File: config.mk
export PLATFORM = asap7
export DESIGN_NAME = page_table_responder
export DESIGN_NICKNAME = d
export VERILOG_FILES = /design/src/rtl/page_table_responder.sv
export SDC_FILE = /design/constraint.sdc
export NUM_CORES = 1
export LEC_CHECK = 0
export BUFFER_PORTS_ARGS = -buffer_cell BUFx2_ASAP7_75t_R
export CAP_MARGIN = 25
export CELL_PAD_IN_SITES_DETAIL_PLACEMENT = 1
export CELL_PAD_IN_SITES_GLOBAL_PLACEMENT = 1
export CORE_ASPECT_RATIO = 2
export CORE_UTILIZATION = 40
export CORNER = WC
export CTS_CLUSTER_SIZE = 28
export DETAILED_ROUTE_END_ITERATION = 10
export PLACE_DENSITY_LB_ADDON = 0.1
export SLEW_MARGIN = 20
export SYNTH_ARGS = -nofsm -noshare
export SYNTH_HDL_FRONTEND = slang
export SYNTH_SLANG_ARGS = --single-unit
File: constraint.sdc
# times in ps, capacitances in fF
create_clock -name clk -period 1003 [get_ports clk]
set_input_delay 150.45 -clock clk [delete_from_list [all_inputs] [get_ports clk]]
set_output_delay 150.45 -clock clk [all_outputs]
set_load 10 [all_outputs]
File: src/rtl/page_table_responder.sv
// page_table_responder: page-walk responder serving the 8B-page and 32B-page
// lookup ports of the speculative TLB. Each port has its own IDLE/WALK/DONE
// FSM with a fixed walk latency. Translation tables can be written at run time
// and signal faults through their valid bits.
// Optional feature macro: PT_STATS_EN builds the saturating STAT_LOOKUPS /
// STAT_FAULTS counters. When it is undefined, both outputs are tied to zero.
module page_table_responder #(
  parameter int         LAT_8B  = 4,
  parameter int         LAT_32B = 2,
  parameter logic [5:0] KEY_8B  = 6'h15,
  parameter logic [3:0] KEY_32B = 4'h5
) (
  input  logic        clk,
  input  logic        rst,
  input  logic        LOOKUP_RQST_8B,
  input  logic [5:0]  LOOKUP_ADDR_8B,
  output logic        LOOKUP_COMPLETE_8B,
  output logic [11:0] LOOKUP_RETURN_8B,
  output logic        LOOKUP_VALID_8B,
  input  logic        LOOKUP_RQST_32B,
  input  logic [3:0]  LOOKUP_ADDR_32B,
  output logic        LOOKUP_COMPLETE_32B,
  output logic [7:0]  LOOKUP_RETURN_32B,
  output logic        LOOKUP_VALID_32B,
  input  logic        PT_WR_EN,
  input  logic        PT_WR_SEL,
  input  logic [5:0]  PT_WR_ADDR,
  input  logic [5:0]  PT_WR_PPN,
  input  logic        PT_WR_VALID,
  output logic [15:0] STAT_LOOKUPS,
  output logic [15:0] STAT_FAULTS
);

  localparam logic [1:0] S_IDLE = 2'd0;
  localparam logic [1:0] S_WALK = 2'd1;
  localparam logic [1:0] S_DONE = 2'd2;

  // The counter is loaded with LAT-1 so that the table read lands on edge N+LAT.
  localparam logic [3:0] LAT8_M1  = 4'(LAT_8B - 1);
  localparam logic [3:0] LAT32_M1 = 4'(LAT_32B - 1);

  // Translation tables: PPN and valid bit per entry
  logic [5:0]  r_tbl8_ppn [64];
  logic [63:0] r_tbl8_vld;
  logic [3:0]  r_tbl32_ppn [16];
  logic [15:0] r_tbl32_vld;

  // Per-port FSM state
  logic [1:0]  r_st8,  r_st32;
  logic [3:0]  r_cnt8, r_cnt32;
  logic [5:0]  r_vpn8;
  logic [3:0]  r_vpn32;
  logic [11:0] r_ret8;
  logic [7:0]  r_ret32;
  logic        r_vld8, r_vld32;

  // A read edge is the last WALK cycle, when the counter has reached zero.
  logic w_rd8, w_rd32;
  assign w_rd8  = (r_st8  == S_WALK) && (r_cnt8  == 4'd0);
  assign w_rd32 = (r_st32 == S_WALK) && (r_cnt32 == 4'd0);

  // Table storage: reset loads the key mapping. Writes use nonblocking
  // assignment, so a walk reading the same entry on the same edge sees the old
  // contents.
  always_ff @(posedge clk) begin
    if (rst) begin
      for (int i = 0; i < 64; i++) begin
        r_tbl8_ppn[i] <= 6'(i) ^ KEY_8B;
      end
      for (int j = 0; j < 16; j++) begin
        r_tbl32_ppn[j] <= 4'(j) ^ KEY_32B;
      end
      r_tbl8_vld  <= '1;
      r_tbl32_vld <= '1;
    end else if (PT_WR_EN) begin
      if (!PT_WR_SEL) begin
        r_tbl8_ppn[PT_WR_ADDR] <= PT_WR_PPN;
        r_tbl8_vld[PT_WR_ADDR] <= PT_WR_VALID;
      end else begin
        r_tbl32_ppn[PT_WR_ADDR[3:0]] <= PT_WR_PPN[3:0];
        r_tbl32_vld[PT_WR_ADDR[3:0]] <= PT_WR_VALID;
      end
    end
  end

  // 8B port FSM: accept in IDLE, count down in WALK, pulse COMPLETE in DONE
  always_ff @(posedge clk) begin
    if (rst) begin
      r_st8  <= S_IDLE;
      r_cnt8 <= 4'd0;
      r_vpn8 <= 6'd0;
      r_ret8 <= 12'd0;
      r_vld8 <= 1'b0;
    end else begin
      case (r_st8)
        S_IDLE: begin
          if (LOOKUP_RQST_8B) begin
            r_vpn8 <= LOOKUP_ADDR_8B;
            r_cnt8 <= LAT8_M1;
            r_st8  <= S_WALK;
          end
        end
        S_WALK: begin
          if (w_rd8) begin
            r_ret8 <= {r_vpn8, r_tbl8_ppn[r_vpn8]};
            r_vld8 <= r_tbl8_vld[r_vpn8];
            r_st8  <= S_DONE;
          end else begin
            r_cnt8 <= r_cnt8 - 4'd1;
          end
        end
        S_DONE:  r_st8 <= S_IDLE;
        default: r_st8 <= S_IDLE;
      endcase
    end
  end

  // 32B port FSM: same structure as the 8B port, using the narrower table
  always_ff @(posedge clk) begin
    if (rst) begin
      r_st32  <= S_IDLE;
      r_cnt32 <= 4'd0;
      r_vpn32 <= 4'd0;
      r_ret32 <= 8'd0;
      r_vld32 <= 1'b0;
    end else begin
      case (r_st32)
        S_IDLE: begin
          if (LOOKUP_RQST_32B) begin
            r_vpn32 <= LOOKUP_ADDR_32B;
            r_cnt32 <= LAT32_M1;
            r_st32  <= S_WALK;
          end
        end
        S_WALK: begin
          if (w_rd32) begin
            r_ret32 <= {r_vpn32, r_tbl32_ppn[r_vpn32]};
            r_vld32 <= r_tbl32_vld[r_vpn32];
            r_st32  <= S_DONE;
          end else begin
            r_cnt32 <= r_cnt32 - 4'd1;
          end
        end
        S_DONE:  r_st32 <= S_IDLE;
        default: r_st32 <= S_IDLE;
      endcase
    end
  end

  assign LOOKUP_COMPLETE_8B  = (r_st8  == S_DONE);
  assign LOOKUP_RETURN_8B    = r_ret8;
  assign LOOKUP_VALID_8B     = r_vld8;
  assign LOOKUP_COMPLETE_32B = (r_st32 == S_DONE);
  assign LOOKUP_RETURN_32B   = r_ret32;
  assign LOOKUP_VALID_32B    = r_vld32;

`ifdef PT_STATS_EN
  logic [15:0] r_stat_lk, r_stat_flt;
  logic [1:0]  w_add_lk, w_add_flt;
  logic        w_flt8, w_flt32;

  function automatic logic [15:0] sat_add(input logic [15:0] a, input logic [1:0] b);
    logic [16:0] s;
    s = {1'b0, a} + {15'd0, b};
    return s[16] ? 16'hFFFF : s[15:0];
  endfunction

  assign w_flt8    = w_rd8  & ~r_tbl8_vld[r_vpn8];
  assign w_flt32   = w_rd32 & ~r_tbl32_vld[r_vpn32];
  assign w_add_lk  = {1'b0, w_rd8}  + {1'b0, w_rd32};
  assign w_add_flt = {1'b0, w_flt8} + {1'b0, w_flt32};

  // Counters update on the read edge, so they move together with COMPLETE.
  always_ff @(posedge clk) begin
    if (rst) begin
      r_stat_lk  <= 16'd0;
      r_stat_flt <= 16'd0;
    end else begin
      r_stat_lk  <= sat_add(r_stat_lk,  w_add_lk);
      r_stat_flt <= sat_add(r_stat_flt, w_add_flt);
    end
  end

  assign STAT_LOOKUPS = r_stat_lk;
  assign STAT_FAULTS  = r_stat_flt;
`else
  assign STAT_LOOKUPS = 16'h0000;
  assign STAT_FAULTS  = 16'h0000;
`endif

endmodule

# Word level (Yosys, flattened, before mapping)
# Memory sizes are Yosys's and may differ from the RTL's. A register that Yosys moved wholly into a read port is not among the register bits.
# Index checks and enable logic that the tools add are counted.
# op_classes
addsub,2
magnitude_cmp,6
eq_ne,10
mux,38
bitwise,1
n_reduce_logical,22
# ops
cell,count
bitwise mux 64 bit,1
2-to-1 mux 4 bit,6
bitwise mux 16 bit,1
2-to-1 mux 1 bit,16
one-hot mux 4 bit (2 select lines),2
AND reduction 2 bit,8
less-than comparator 6 x 7 -> 1 bit (second input constant),2
2-to-1 mux 6 bit,2
inequality test 2 bit (second input constant),6
less-than comparator 4 x 5 -> 1 bit (second input constant),2
logical NOT 4 bit,2
2-to-1 mux 2 bit,4
one-hot mux 2 bit (2 select lines),2
subtractor 4 x 1 -> 4 bit (second input constant),2
binary-select mux 1 bit (select 6 bit),1
demux 1 bit (select 6 bit),1
>= comparator 6 x 1 -> 1 bit (second input constant),1
AND reduction 3 bit,2
OR reduction 6 bit,1
binary-select mux 1 bit (select 4 bit),1
demux 1 bit (select 4 bit),1
== test 2 x 1 -> 1 bit (second input constant),2
== test 2 bit (second input constant),2
>= comparator 4 x 1 -> 1 bit (second input constant),1
5 further kinds,10
# word_totals
ff_bits,124
ramBits,448
output_inout_bits,56
word_cells,93
mem_count,2
# mem_list
memory,depth,word_bits,rd,rd_ports_with_merged_regs,write_ports,line,text
r_tbl8_ppn,64,6,1,1,64,43,logic [5:0] r_tbl8_ppn [64];
r_tbl32_ppn,16,4,1,1,16,45,logic [3:0] r_tbl32_ppn [16];

# Logic depth before layout (Yosys ltp)
# Gate-level depths: netlist (run 1).
# logic_depth
depth_word,6
mapped_depth,10
ltp_nobuf,7

# Worst setup path before layout (run 1)
# OpenSTA, ideal clock, no wires.
# synth_path
kind,input to register
from,input PT_WR_SEL
to,memory r_tbl8_ppn[10][0]
setup_ps,28.5
arrival_time_ps,474.8
path_slack_ps,499.6
stages,7
path_buffers,1
path_cell_list,INVx1 NAND2x1 OR3x1 INVx1 BUFx2 AO21x1 OA22x2
# synth_rtl
item,line,text
start: declaration,26,"input logic PT_WR_SEL,"
end: declaration,43,

==> metrics.log, run 1 <==
[metrics] result of the run: finished clean
[metrics] Worst Setup Path Type: register to register
[metrics] category of the worst setup path capture point: register
[metrics] depth of the most critical reg-to-reg path: 8
[metrics] launching instance or port of the critical path: r_vpn8[0]
[metrics] RSZ-0062 raised after global routing: false
[metrics] Required @ worst endpoint: 1115 ps
[metrics] global-route wire length before repair: 17000 um
[metrics] number of sinks handled by clock tree synthesis: 572
[metrics] top area cells in the synthesized netlist: DFFHQNx1 (41%), OA211x2 (9.3%), BUFx2 (8.4%)
[metrics] number of fill cells in the layout: slightly below 6000
[metrics] Die Wd: 24.5 um
[metrics] sequential power share: a little under half
[metrics] clock network power share: 40.2%
[metrics] fraction of the cycle the final worst path needs: about 71%
[metrics] compound-gate portion of the synthesized area: 30.3%
[metrics] iteration-0 DRC count of the detailed router: 622
[metrics] worst reg2reg startpoint: r_vpn8[0]
[metrics] synthesized area: 405 um2
[metrics] core area: 1010 um2
[metrics] maximum number of pins on one net before global-route repair: 78
[metrics] Num CTS Buffers: 30
[metrics] GR Util M4: approximately 1.3%
[metrics] number of I/O pins: 85
[metrics] Die H: 47.0 um
[metrics] drt drc: 0
[metrics] Fmax: approximately 1.4 GHz
[metrics] Hold Crit Class: register to register
[metrics] via/cell ratio: 8.67
[metrics] Worst R2R End: LOOKUP_RETURN_8B[1]
[metrics] CTS tree: built
[metrics] buffers inserted during post-CTS setup optimization: 0
[metrics] residual overflow from global routing: 0
[metrics] mean post-synth cell area: between 0.1 and 0.15 um2
[metrics] portion of the post-synthesis area used by sequential elements: 41.2%
[metrics] most used standard cell by instance count after synthesis: DFFHQNx1
[metrics] share of the synthesized area in the top cell type: 41.2%
[metrics] Final Max Tran Viols: 0
[metrics] Commonest cells post-synth: DFFHQNx1 (572), INVx1 (507), BUFx2 (464)
[metrics] dominant register cell in the synthesized netlist: DFFHQNx1
[metrics] clock period minus worst slack: 714 ps
[metrics] WP data arrival: 826 ps
[metrics] Placement Rows: 166
[metrics] overall fraction of global-route tracks in use: 12.5%
[metrics] synth warn: 1
[metrics] DRT Pass-1 Iters: 4
[metrics] r2r setup slk: between 200 and 300 ps
[metrics] clock latency of the later-clocked register in the worst-skew pair: 125 ps
[metrics] count of nets left with antenna violations after detail routing: 0
[metrics] Tightest Pin Transition: roughly 260 ps
[metrics] number of instances in the synthesized netlist: about 3200
[metrics] peak supply drop: roughly 0.0014 V
[metrics] clock tree buffer depth: 3
[metrics] library cells used by synthesis: 31
[metrics] via count of the first global-routing pass: approximately 26000
[metrics] synthesized flop and latch total: 572
[metrics] utilization after layout: 40.4%
[metrics] final number of hold-violating endpoints: 0
[metrics] proportion of total power due to net switching: 25.4%
[metrics] largest fanout on the critical path: 50
[metrics] Ant. Diodes: 0
[metrics] leakage power total: 5.01 uW
[metrics] area share of and/or/nand/nor cells after synthesis: 13.8%
[metrics] peak-usage layer in the global routing report: M3
[metrics] CTS HTree Levels: 1
[metrics] fraction of M3 tracks used by global routing: roughly a third
[metrics] main combinational cell family by area after synthesis: compound AO/OA/AOI/OAI gates
[metrics] M2 Usage GRT: 23.2%
[metrics] detailed-route wire length: ~12000 um
[metrics] Internal Pwr Total: 899 uW
[metrics] share of final-layout standard cells stronger than drive strength 1: 28.9%
[metrics] effective utilization at floorplan: 40.2%
[metrics] count of input and output buffers: 52
[metrics] max cap viols: 0
[metrics] area growth from synthesis to final layout: 0.508%
[metrics] drt wl/cell: 3.75 um
[metrics] share of flip-flops with an asynchronous set or reset: 0%
[metrics] Max-Slew Margin vs Limit: 19.5%
[metrics] Total Neg Setup Slack: 0 ps
[metrics] Hold Buf Count CTS: 0
[metrics] category of the worst setup path launch point: register
[metrics] clock-pin slew on the worst setup and hold paths: 24 ps
[metrics] Sw Pwr: 307 uW
[metrics] Resized Gates After CTS: 0
[metrics] cell accounting for the most synthesized area: DFFHQNx1
[metrics] part of the power in combinational logic: approximately 14%
[metrics] count of nets after finishing: 2950
[metrics] post-synthesis adder-cell area fraction: 0%
[metrics] Power per Cell Area: 2980 nW/um2
[metrics] count of vias placed by the detailed router: 28407
[metrics] routability-driven placement congestion ratio: approximately 0.6
[metrics] cell depth of the worst hold path: 1
[metrics] cell at the root of the clock tree: BUFx16f
[metrics] endpoint of the worst setup timing path: LOOKUP_RETURN_8B[1]
[metrics] xor and xnor area share after synthesis: 0.0396%
[metrics] post-DP HPWL: 8480 um
[metrics] worst clock skew: 13.5 ps
[metrics] # setup viols final: 0
[metrics] total die area: 1150 um2
## through the flow
step | hold WS [ps] | setup WS, ps | std cells | cell area [um2] | power, uW
2_1_floorplan | 74.9 | 500 | 3267 | 406 | 710
3_3_place_gp | 78.1 | 327 | 3215 | 388 | 739
3_5_place_dp | 78.8 | 320 | 3215 | 388 | 740
4_1_cts | 79.1 | 310 | 3271 | 406 | 1210
5_1_grt | 79.7 | 285 | 3277 | 407 | 1230
6_report | 79.1 | 289 | 3277 | 407 | 1210
## sequential cells by signal (all words and copies together) (netlist names)
register,count
LOOKUP_RETURN_32B,8
LOOKUP_RETURN_8B,12
LOOKUP_VALID_32B,1
LOOKUP_VALID_8B,1
r_cnt32,4
r_cnt8,4
r_st32,2
r_st8,2
r_tbl32_ppn,64
r_tbl32_vld,16
r_tbl8_ppn,384
r_tbl8_vld,64
r_vpn32,4
r_vpn8,6
## power groups by stage
stage          Clock (uW)  Combinational, uW  Sequential (uW)
6_report              487                175              549
5_1_grt               505                180              549
4_1_cts               491                173              549
3_5_place_dp            0                173              567
3_3_place_gp            0                173              567
2_1_floorplan           0                148              562
## metal layers
layer / routed length, um / share of wire [%] / vias up
M1: - / - / 10282
M2: 3990 / 32 / 16672
M3: 7300 / 59 / 1292
M4: 627 / 5.1 / 161
M5: 367 / 3.0 / 0
M6: 0 / 0 / 0
M7: 0 / 0 / -
## worst min-delay path by stage
stage / start / end / slack, ps
3_5_place_dp: r_tbl8_ppn[11][5] / r_tbl8_ppn[11][5] / 79
6_report: r_tbl8_ppn[34][3] / r_tbl8_ppn[34][3] / 79
5_1_grt: r_tbl8_ppn[11][5] / r_tbl8_ppn[11][5] / 80
3_3_place_gp: r_tbl8_vld[16] / r_tbl8_vld[16] / 78
4_1_cts: PT_WR_PPN[1] / r_tbl32_ppn[5][1] / 79
2_1_floorplan: r_tbl8_ppn[11][5] / r_tbl8_ppn[11][5] / 75
## area by class of cell
type | instances | area [um2] | share of cell area, %
multi-input cells | 1661 | 179 | 43.9
flip-flops and latches | 572 | 167 | 41.0
inverters | 509 | 22.5 | 5.54
clock buffers | 50 | 16.9 | 4.16
repair buffers | 115 | 10.2 | 2.52
well taps | 332 | 9.68 | 2.38
tie cells | 32 | 1.40 | 0.344
clock inverters | 6 | 0.467 | 0.115
## worst max-delay path: stages, from the launching register on
cell and delay [ps]:
DFFHQNx3 167, INVx4 114, BUFx5 101, NAND2x1 21, OA211x2 57, OR4x1 62, AO33x2 63, OA21x2 39
OA21x2 36
## cell usage in the layout, fill, tap and decap left out, drive strengths merged, types with 66 or more instances in the layout
cell type / instances
OAI22: 66
INV: 515
OA22: 191
DFFHQN: 572
NAND2: 379
OR3: 79
AO32: 182
OA211: 323
BUF: 165
AO21: 151
## kinds of logic after synthesis
| family | after synthesis |
|---|---|
| AOI/OAI and AO/OA | 1027 |
| buffers and inverters | 1002 |
| and+or+nand+nor | 633 |
| DFF | 572 |
| other | 1 |
| xor gates and xnor gates | 1 |
Note: power is estimated with default switching activity, not from simulation.
==> run 2, diff against run 1 <==
==> constraint.sdc (replaced) <==
# times in ps, capacitances in fF
create_clock -name clk -period 580 [get_ports clk]
set_input_delay 87 -clock clk [delete_from_list [all_inputs] [get_ports clk]]
set_output_delay 87 -clock clk [all_outputs]
set_load 10 [all_outputs]
==> run 2 against run 1 <==
Clock power rose by 67%. Sequential power up 72%. Global-route usage hardly changed. Final cell count grew 1.5%. First-iteration DRC count is 24% higher. Sequential cell count unchanged.
==> metrics.log, run 2 (synthesis results as in run 1) <==
[metrics] result of the run: finished clean
[metrics] Power per Cell Area: 5020 nW/um2
[metrics] count of vias placed by the detailed router: 28385
[metrics] leakage power total: 5.15 uW
[metrics] Max-Slew Margin vs Limit: between 20% and 30%
[metrics] via/cell ratio: 8.53
[metrics] number of fill cells in the layout: 5895
[metrics] post-placement cell count: 3271
[metrics] CTS tree: built
[metrics] CTS HTree Levels: 1
[metrics] depth of the most critical reg-to-reg path: 9
[metrics] count of nets left with antenna violations after detail routing: 0
[metrics] number of sinks handled by clock tree synthesis: 572
[metrics] Die Wd: 24.5 um
[metrics] residual overflow from global routing: 0
[metrics] final number of hold-violating endpoints: 0
[metrics] worst clock skew: about 13 ps
[metrics] register ranked first by flip-flop count: r_tbl8_ppn
[metrics] count of input and output buffers: 52
[metrics] overall fraction of global-route tracks in use: about an eighth
[metrics] Slowest-stage cell, CP: DFFHQNx3
[metrics] worst reg2reg startpoint: r_vpn8[0]
[metrics] commonest cells after routing, fill and taps aside: DFFHQNx1 (567), INVx1 (499), NAND2x1 (379), OA211x2 (323), OA22x2 (191)
[metrics] detailed-route wire length: 12300 um
[metrics] combined area of the multi-input logic cells: between 150 and 200 um2
[metrics] worst-path cell chain: BUFx6f, BUFx10, NAND2x1, OA211x2, OR3x1, AO21x1, AND3x1, OAI21x1, AOI221x1
[metrics] peak supply drop: 0.00275 V
[metrics] drt drc: 0
[metrics] r2r setup slk: between 10 and 15 ps
[metrics] instance area after placement: approximately 390 um2
[metrics] total die area: 1150 um2
[metrics] # setup viols final: 0
[metrics] startpoint of the most critical hold path: rst
[metrics] category of the worst setup path launch point: register
[metrics] Tightest Pin Transition: 238 ps
[metrics] cell depth of the worst hold path: 2
[metrics] Required @ worst endpoint: 669 ps
[metrics] DRT Pass-1 Iters: 4
[metrics] core area: 1010 um2
[metrics] WP data arrival: 658 ps
[metrics] largest fanout on the critical path: 43
[metrics] clock period minus worst slack: 569 ps
[metrics] global-route wire length before repair: 17000 um
[metrics] max reg flops: 384
[metrics] most common cell after layout, fill and taps aside: DFFHQNx1
[metrics] clock latency of the later-clocked register in the worst-skew pair: 124 ps
[metrics] area growth from synthesis to final layout: 1.71%
[metrics] count of nets after finishing: 3001
[metrics] final std cells w/o fill: 3326
[metrics] Final Max Tran Viols: 0
[metrics] max cap viols: 0
[metrics] drt wl/cell: roughly 3.7 um
[metrics] longest individual stage delay on the worst path: approximately 140 ps
[metrics] Die H: between 40 and 50 um
[metrics] top flop regs: r_tbl8_ppn (384), r_tbl32_ppn (64), r_tbl8_vld (64)
[metrics] Fmax: about 1.8 GHz
[metrics] clock-pin slew on the worst setup and hold paths: 24 ps
[metrics] Worst Setup Path Type: register to register
[metrics] share of final-layout standard cells stronger than drive strength 1: about 30%
[metrics] Hold Crit Endpoint: r_tbl32_vld[8]
[metrics] Ant. Diodes: 0
[metrics] effective utilization at floorplan: roughly 40%
[metrics] Num CTS Buffers: 29
[metrics] category of the worst setup path capture point: register
[metrics] iteration-0 DRC count of the detailed router: slightly below 800
[metrics] Hold Buf Count CTS: 0
[metrics] post-DP HPWL: between 8000 and 9000 um
[metrics] summed area of non-filler cells in the final layout: 412 um2
[metrics] via count of the first global-routing pass: approximately 26000
[metrics] area taken by flip-flops and latches: 167 um2
[metrics] Total Neg Setup Slack: 0 ps
[metrics] fraction of the cycle the final worst path needs: 98.1%
[metrics] clock tree buffer depth: 3
[metrics] cell at the root of the clock tree: BUFx16f
[metrics] Worst R2R End: LOOKUP_RETURN_8B[5]
[metrics] routability-driven placement congestion ratio: about 0.59
[metrics] Hold Crit Class: primary input to register
[metrics] maximum number of pins on one net before global-route repair: 53
[metrics] RSZ-0062 raised after global routing: true
[metrics] number of I/O pins: 85
[metrics] Placement Rows: around 170
-- run 2: how the worst max path moves through the flow --
| stage | startpoint | to | cells after the start |
|---|---|---|---|
| CTS | r_vpn8[0] | LOOKUP_RETURN_8B[3] | 9 |
| floorplan | r_vpn8[1] | LOOKUP_RETURN_8B[1] | 9 |
| detailed placement | r_vpn8[0] | LOOKUP_RETURN_8B[2] | 9 |
| finish | r_vpn8[0] | LOOKUP_RETURN_8B[5] | 9 |
| global placement | r_vpn8[0] | LOOKUP_RETURN_8B[1] | 8 |
| global route | r_vpn8[0] | LOOKUP_RETURN_8B[5] | 9 |
-- run 2: report_power, final --
group	leakage (uW)	internal, uW	total, uW	switching [uW]
clock	0.362	490	811	321
combinational	3.08	114	310	193
sequential	1.70	934	944	8.84
total	5.15	1540	2070	523
-- run 2: repair_timing --
item,CTS,global route
gates resized for setup,0,7
setup endpoints to repair,0,7
setup buffers,0,2
-- run 2: metrics by stage --
stage / total power [uW] / setup slack, ps / utilization [%] / hold WS, ps
6_report: 2070 / 10.9 / 40.9 / 21.0
5_1_grt: 2110 / -4.69 / 40.9 / 9.70
4_1_cts: 2070 / 8.53 / 40.9 / 8.05
3_5_place_dp: 1280 / 16.8 / 39.2 / 79.1
3_3_place_gp: 1280 / 19.5 / 39.2 / 78.5
2_1_floorplan: 1220 / 121 / - / 74.9
-- run 2: cell type report --
class / count / share of cell area, %
Clock inverter: 3 / 0.0637
Tap cell: 332 / 2.35
Multi-Input combinational cell: 1661 / 43.4
Sequential cell: 572 / 40.5
Clock buffer: 50 / 3.95
Inverter: 509 / 5.46
Timing Repair Buffer: 167 / 3.88
Tie cell: 32 / 0.340
-- run 2: critical path: cells and delay by family (launching register included) --
kind	cells	cell delay, ps
compound gates	4	135
buf+inv	2	126
simple gates	3	111
flops	1	141
-- run 2: metal layers --
metal / vias up / part of all wire [%] / GRT usage, % / wire (um)
M5: 2 / 2.3 / 2.17 / 277
M2: 16645 / 33 / 23.8 / 4080
M6: 0 / 0 / 0 / 0
M1: 10382 / - / - / -
M7: - / 0 / 0 / 0
M3: 1211 / 59 / 31.8 / 7280
M4: 145 / 5.2 / 1.17 / 633
==> run 3, diff against run 2 <==
--- a/config.mk
+++ b/config.mk
@@ -7,14 +7,11 @@
 export LEC_CHECK = 0
 export BUFFER_PORTS_ARGS = -buffer_cell BUFx2_ASAP7_75t_R
 export CAP_MARGIN = 25
-export CELL_PAD_IN_SITES_DETAIL_PLACEMENT = 1
-export CELL_PAD_IN_SITES_GLOBAL_PLACEMENT = 1
 export CORE_ASPECT_RATIO = 2
 export CORE_UTILIZATION = 40
 export CORNER = WC
 export CTS_CLUSTER_SIZE = 28
 export DETAILED_ROUTE_END_ITERATION = 10
-export PLACE_DENSITY_LB_ADDON = 0.1
 export SLEW_MARGIN = 20
 export SYNTH_ARGS = -nofsm -noshare
 export SYNTH_HDL_FRONTEND = slang
==> run 3 against run 2 <==
Clock skew shrank 1.8 ps. Sequential cell count did not move. Clock power fell by 5.3%. Final cell count down 0.12%. Count of clock-buffer cells in the layout fell by 11. Worst setup slack improved by 2.5 ps. Sequential power is essentially flat. Hold slack better by 13 ps. Critical path depth down 1. Design area fell by 0.33%.
==> metrics.log, run 3 (synthesis results as in run 1) <==
[metrics] Internal Pwr Total: 1490 uW
[metrics] overall fraction of global-route tracks in use: 11.4%
[metrics] core area: 1010 um2
[metrics] cell at the root of the clock tree: BUFx16f
[metrics] sequential power share: 46.8%
[metrics] number of I/O pins: 85
[metrics] Tightest Pin Transition: 259 ps
[metrics] fraction of the cycle the final worst path needs: a little over nine tenths
[metrics] part of the power in combinational logic: 15.1%
[metrics] total power draw: 2020 uW
[metrics] share of final-layout standard cells stronger than drive strength 1: between 20% and 30%
[metrics] DRT Pass-1 Iters: 6
[metrics] register ranked first by flip-flop count: r_tbl8_ppn
[metrics] Power per Cell Area: between 4000 and 5000 nW/um2
[metrics] detailed-route wire length: roughly 11000 um
[metrics] post-DP HPWL: slightly above 8000 um
[metrics] least setup slack across all paths after layout: roughly 13 ps
[metrics] category of the worst setup path launch point: register
[metrics] Total Neg Setup Slack: 0 ps
[metrics] count of vias placed by the detailed router: ~28000
[metrics] count of nets left with antenna violations after detail routing: 0
[metrics] CTS HTree Levels: 1
[metrics] result of the run: finished clean
[metrics] global-route wire length before repair: 15800 um
[metrics] Worst Setup Path Type: register to register
[metrics] total die area: ~1200 um2
[metrics] Hold Crit Class: primary input to register
[metrics] max reg flops: 384
[metrics] Ant. Diodes: 0
[metrics] clock network power share: a little under two fifths
[metrics] worst clock skew: 11.5 ps
[metrics] maximum number of pins on one net before global-route repair: between 60 and 70
[metrics] clock-pin slew on the worst setup and hold paths: 27 ps
[metrics] most common cell after layout, fill and taps aside: DFFHQNx1
[metrics] iteration-0 DRC count of the detailed router: 758
[metrics] final number of hold-violating endpoints: 0
[metrics] buffers inserted during post-CTS setup optimization: 0
[metrics] largest fanout on the critical path: 17
[metrics] Max-Slew Margin vs Limit: 19.2%
[metrics] Die Wd: 24.5 um
[metrics] Required @ worst endpoint: 692 ps
[metrics] summed area of non-filler cells in the final layout: 410 um2
[metrics] count of input and output buffers: 52
[metrics] instance area after placement: 395 um2
[metrics] utilization after layout: 40.8%
[metrics] routability-driven placement congestion ratio: between 0.6 and 0.7
[metrics] peak supply drop: 0.00287 V
[metrics] area growth from synthesis to final layout: 1.37%
[metrics] top flop regs: r_tbl8_ppn (384), r_tbl32_ppn (64), r_tbl8_vld (64)
[metrics] number of fill cells in the layout: 4723
[metrics] max cap viols: 0
[metrics] category of the worst setup path capture point: register
[metrics] Num CTS Buffers: 27
[metrics] Hold Buf Count CTS: 0
[metrics] Sw Pwr: between 500 and 600 uW
[metrics] proportion of total power due to net switching: 25.8%
[metrics] # setup viols final: 0
[metrics] CTS tree: built
[metrics] Die H: 47.0 um
[metrics] WP data arrival: 679 ps
[metrics] clock period minus worst slack: 567 ps
[metrics] Final Max Tran Viols: 0
[metrics] Fmax: 1.76 GHz
[metrics] effective utilization at floorplan: 40.2%
[metrics] drt drc: 0
[metrics] drt wl/cell: 3.39 um
[metrics] RSZ-0062 raised after global routing: false
[metrics] clock latency of the later-clocked register in the worst-skew pair: 120 ps
[metrics] via count of the first global-routing pass: 25233
[metrics] commonest cells after routing, fill and taps aside: DFFHQNx1 (567), INVx1 (498), NAND2x1 (379), OA211x2 (323), OA22x2 (191)
[metrics] via/cell ratio: 8.48
[metrics] Placement Rows: 166
[metrics] residual overflow from global routing: 0
[metrics] leakage power total: 5.11 uW
[metrics] number of sinks handled by clock tree synthesis: 572
[metrics] count of nets after finishing: 3000
[metrics] pre-CTS worst setup slack: 16.6 ps
[metrics] clock tree buffer depth: 3
==> run 3: final timing paths <==
path / from / endpoint / slack (ps) / depth (start not counted)
worst min-delay path: PT_WR_PPN[2] / r_tbl8_ppn[13][2] / 34 / 2
worst min register to register: r_tbl8_ppn[34][3] / r_tbl8_ppn[34][3] / 79 / 1
worst max register to register: r_vpn8[2] / LOOKUP_RETURN_8B[1] / 13 / 8
worst max-delay path: r_vpn8[2] / LOOKUP_RETURN_8B[1] / 13 / 8
==> run 3: metrics by stage <==
stage,hold WS (ps),std cells
3_5_place_dp,78.5,3272
6_report,34.4,3322
2_1_floorplan,74.9,3267
4_1_cts,24.2,3320
5_1_grt,26.4,3322
3_3_place_gp,77.8,3272
==> run 3: repair_timing <==
item | 4_1_cts | 5_1_grt
endpoints found under the setup margin | 0 | 2
resized for setup | 0 | 2
hold endpoints to repair | 0 | 0
==> run 3: per-layer routing <==
metal / vias to the layer above / part of all wire (%) / routed length [um] / global-route usage, %
M5: 2 / 5.1 / 572 / 3.80
M4: 222 / 7.1 / 794 / 1.21
M3: 1683 / 59 / 6600 / 29.0
M1: 10377 / - / - / -
M7: - / 0.080 / 9 / 0.0763
M2: 15890 / 29 / 3280 / 20.3
M6: 2 / 0 / 0 / 0
==> run 3: power groups by stage <==
stage | clock network, uW | logic (uW) | registers [uW]
4_1_cts | 769 | 301 | 944
5_1_grt | 794 | 313 | 942
3_3_place_gp | 0 | 300 | 975
6_report | 768 | 304 | 943
2_1_floorplan | 0 | 253 | 971
3_5_place_dp | 0 | 301 | 975
==> run 3: worst max-delay path, stage by stage, from the launching register on <==
cell	delay [ps]
DFFHQNx3	127
BUFx6f	49
BUFx3	54
OA211x2	70
OA21x2	41
OR4x1	58
AO33x2	69
OA21x2	39
OA21x2	36
==> run 3: cell type report <==
cell class,instances,area (um2),share of cell area (%)
well taps,332,9.68,2.36
multi-input cells,1661,179,43.6
clock buffers,39,14.4,3.51
clock inverters,9,1.04,0.252
repair buffers,168,15.7,3.83
inverters,509,22.5,5.48
tie cells,32,1.40,0.341
flip-flops and latches,572,167,40.7
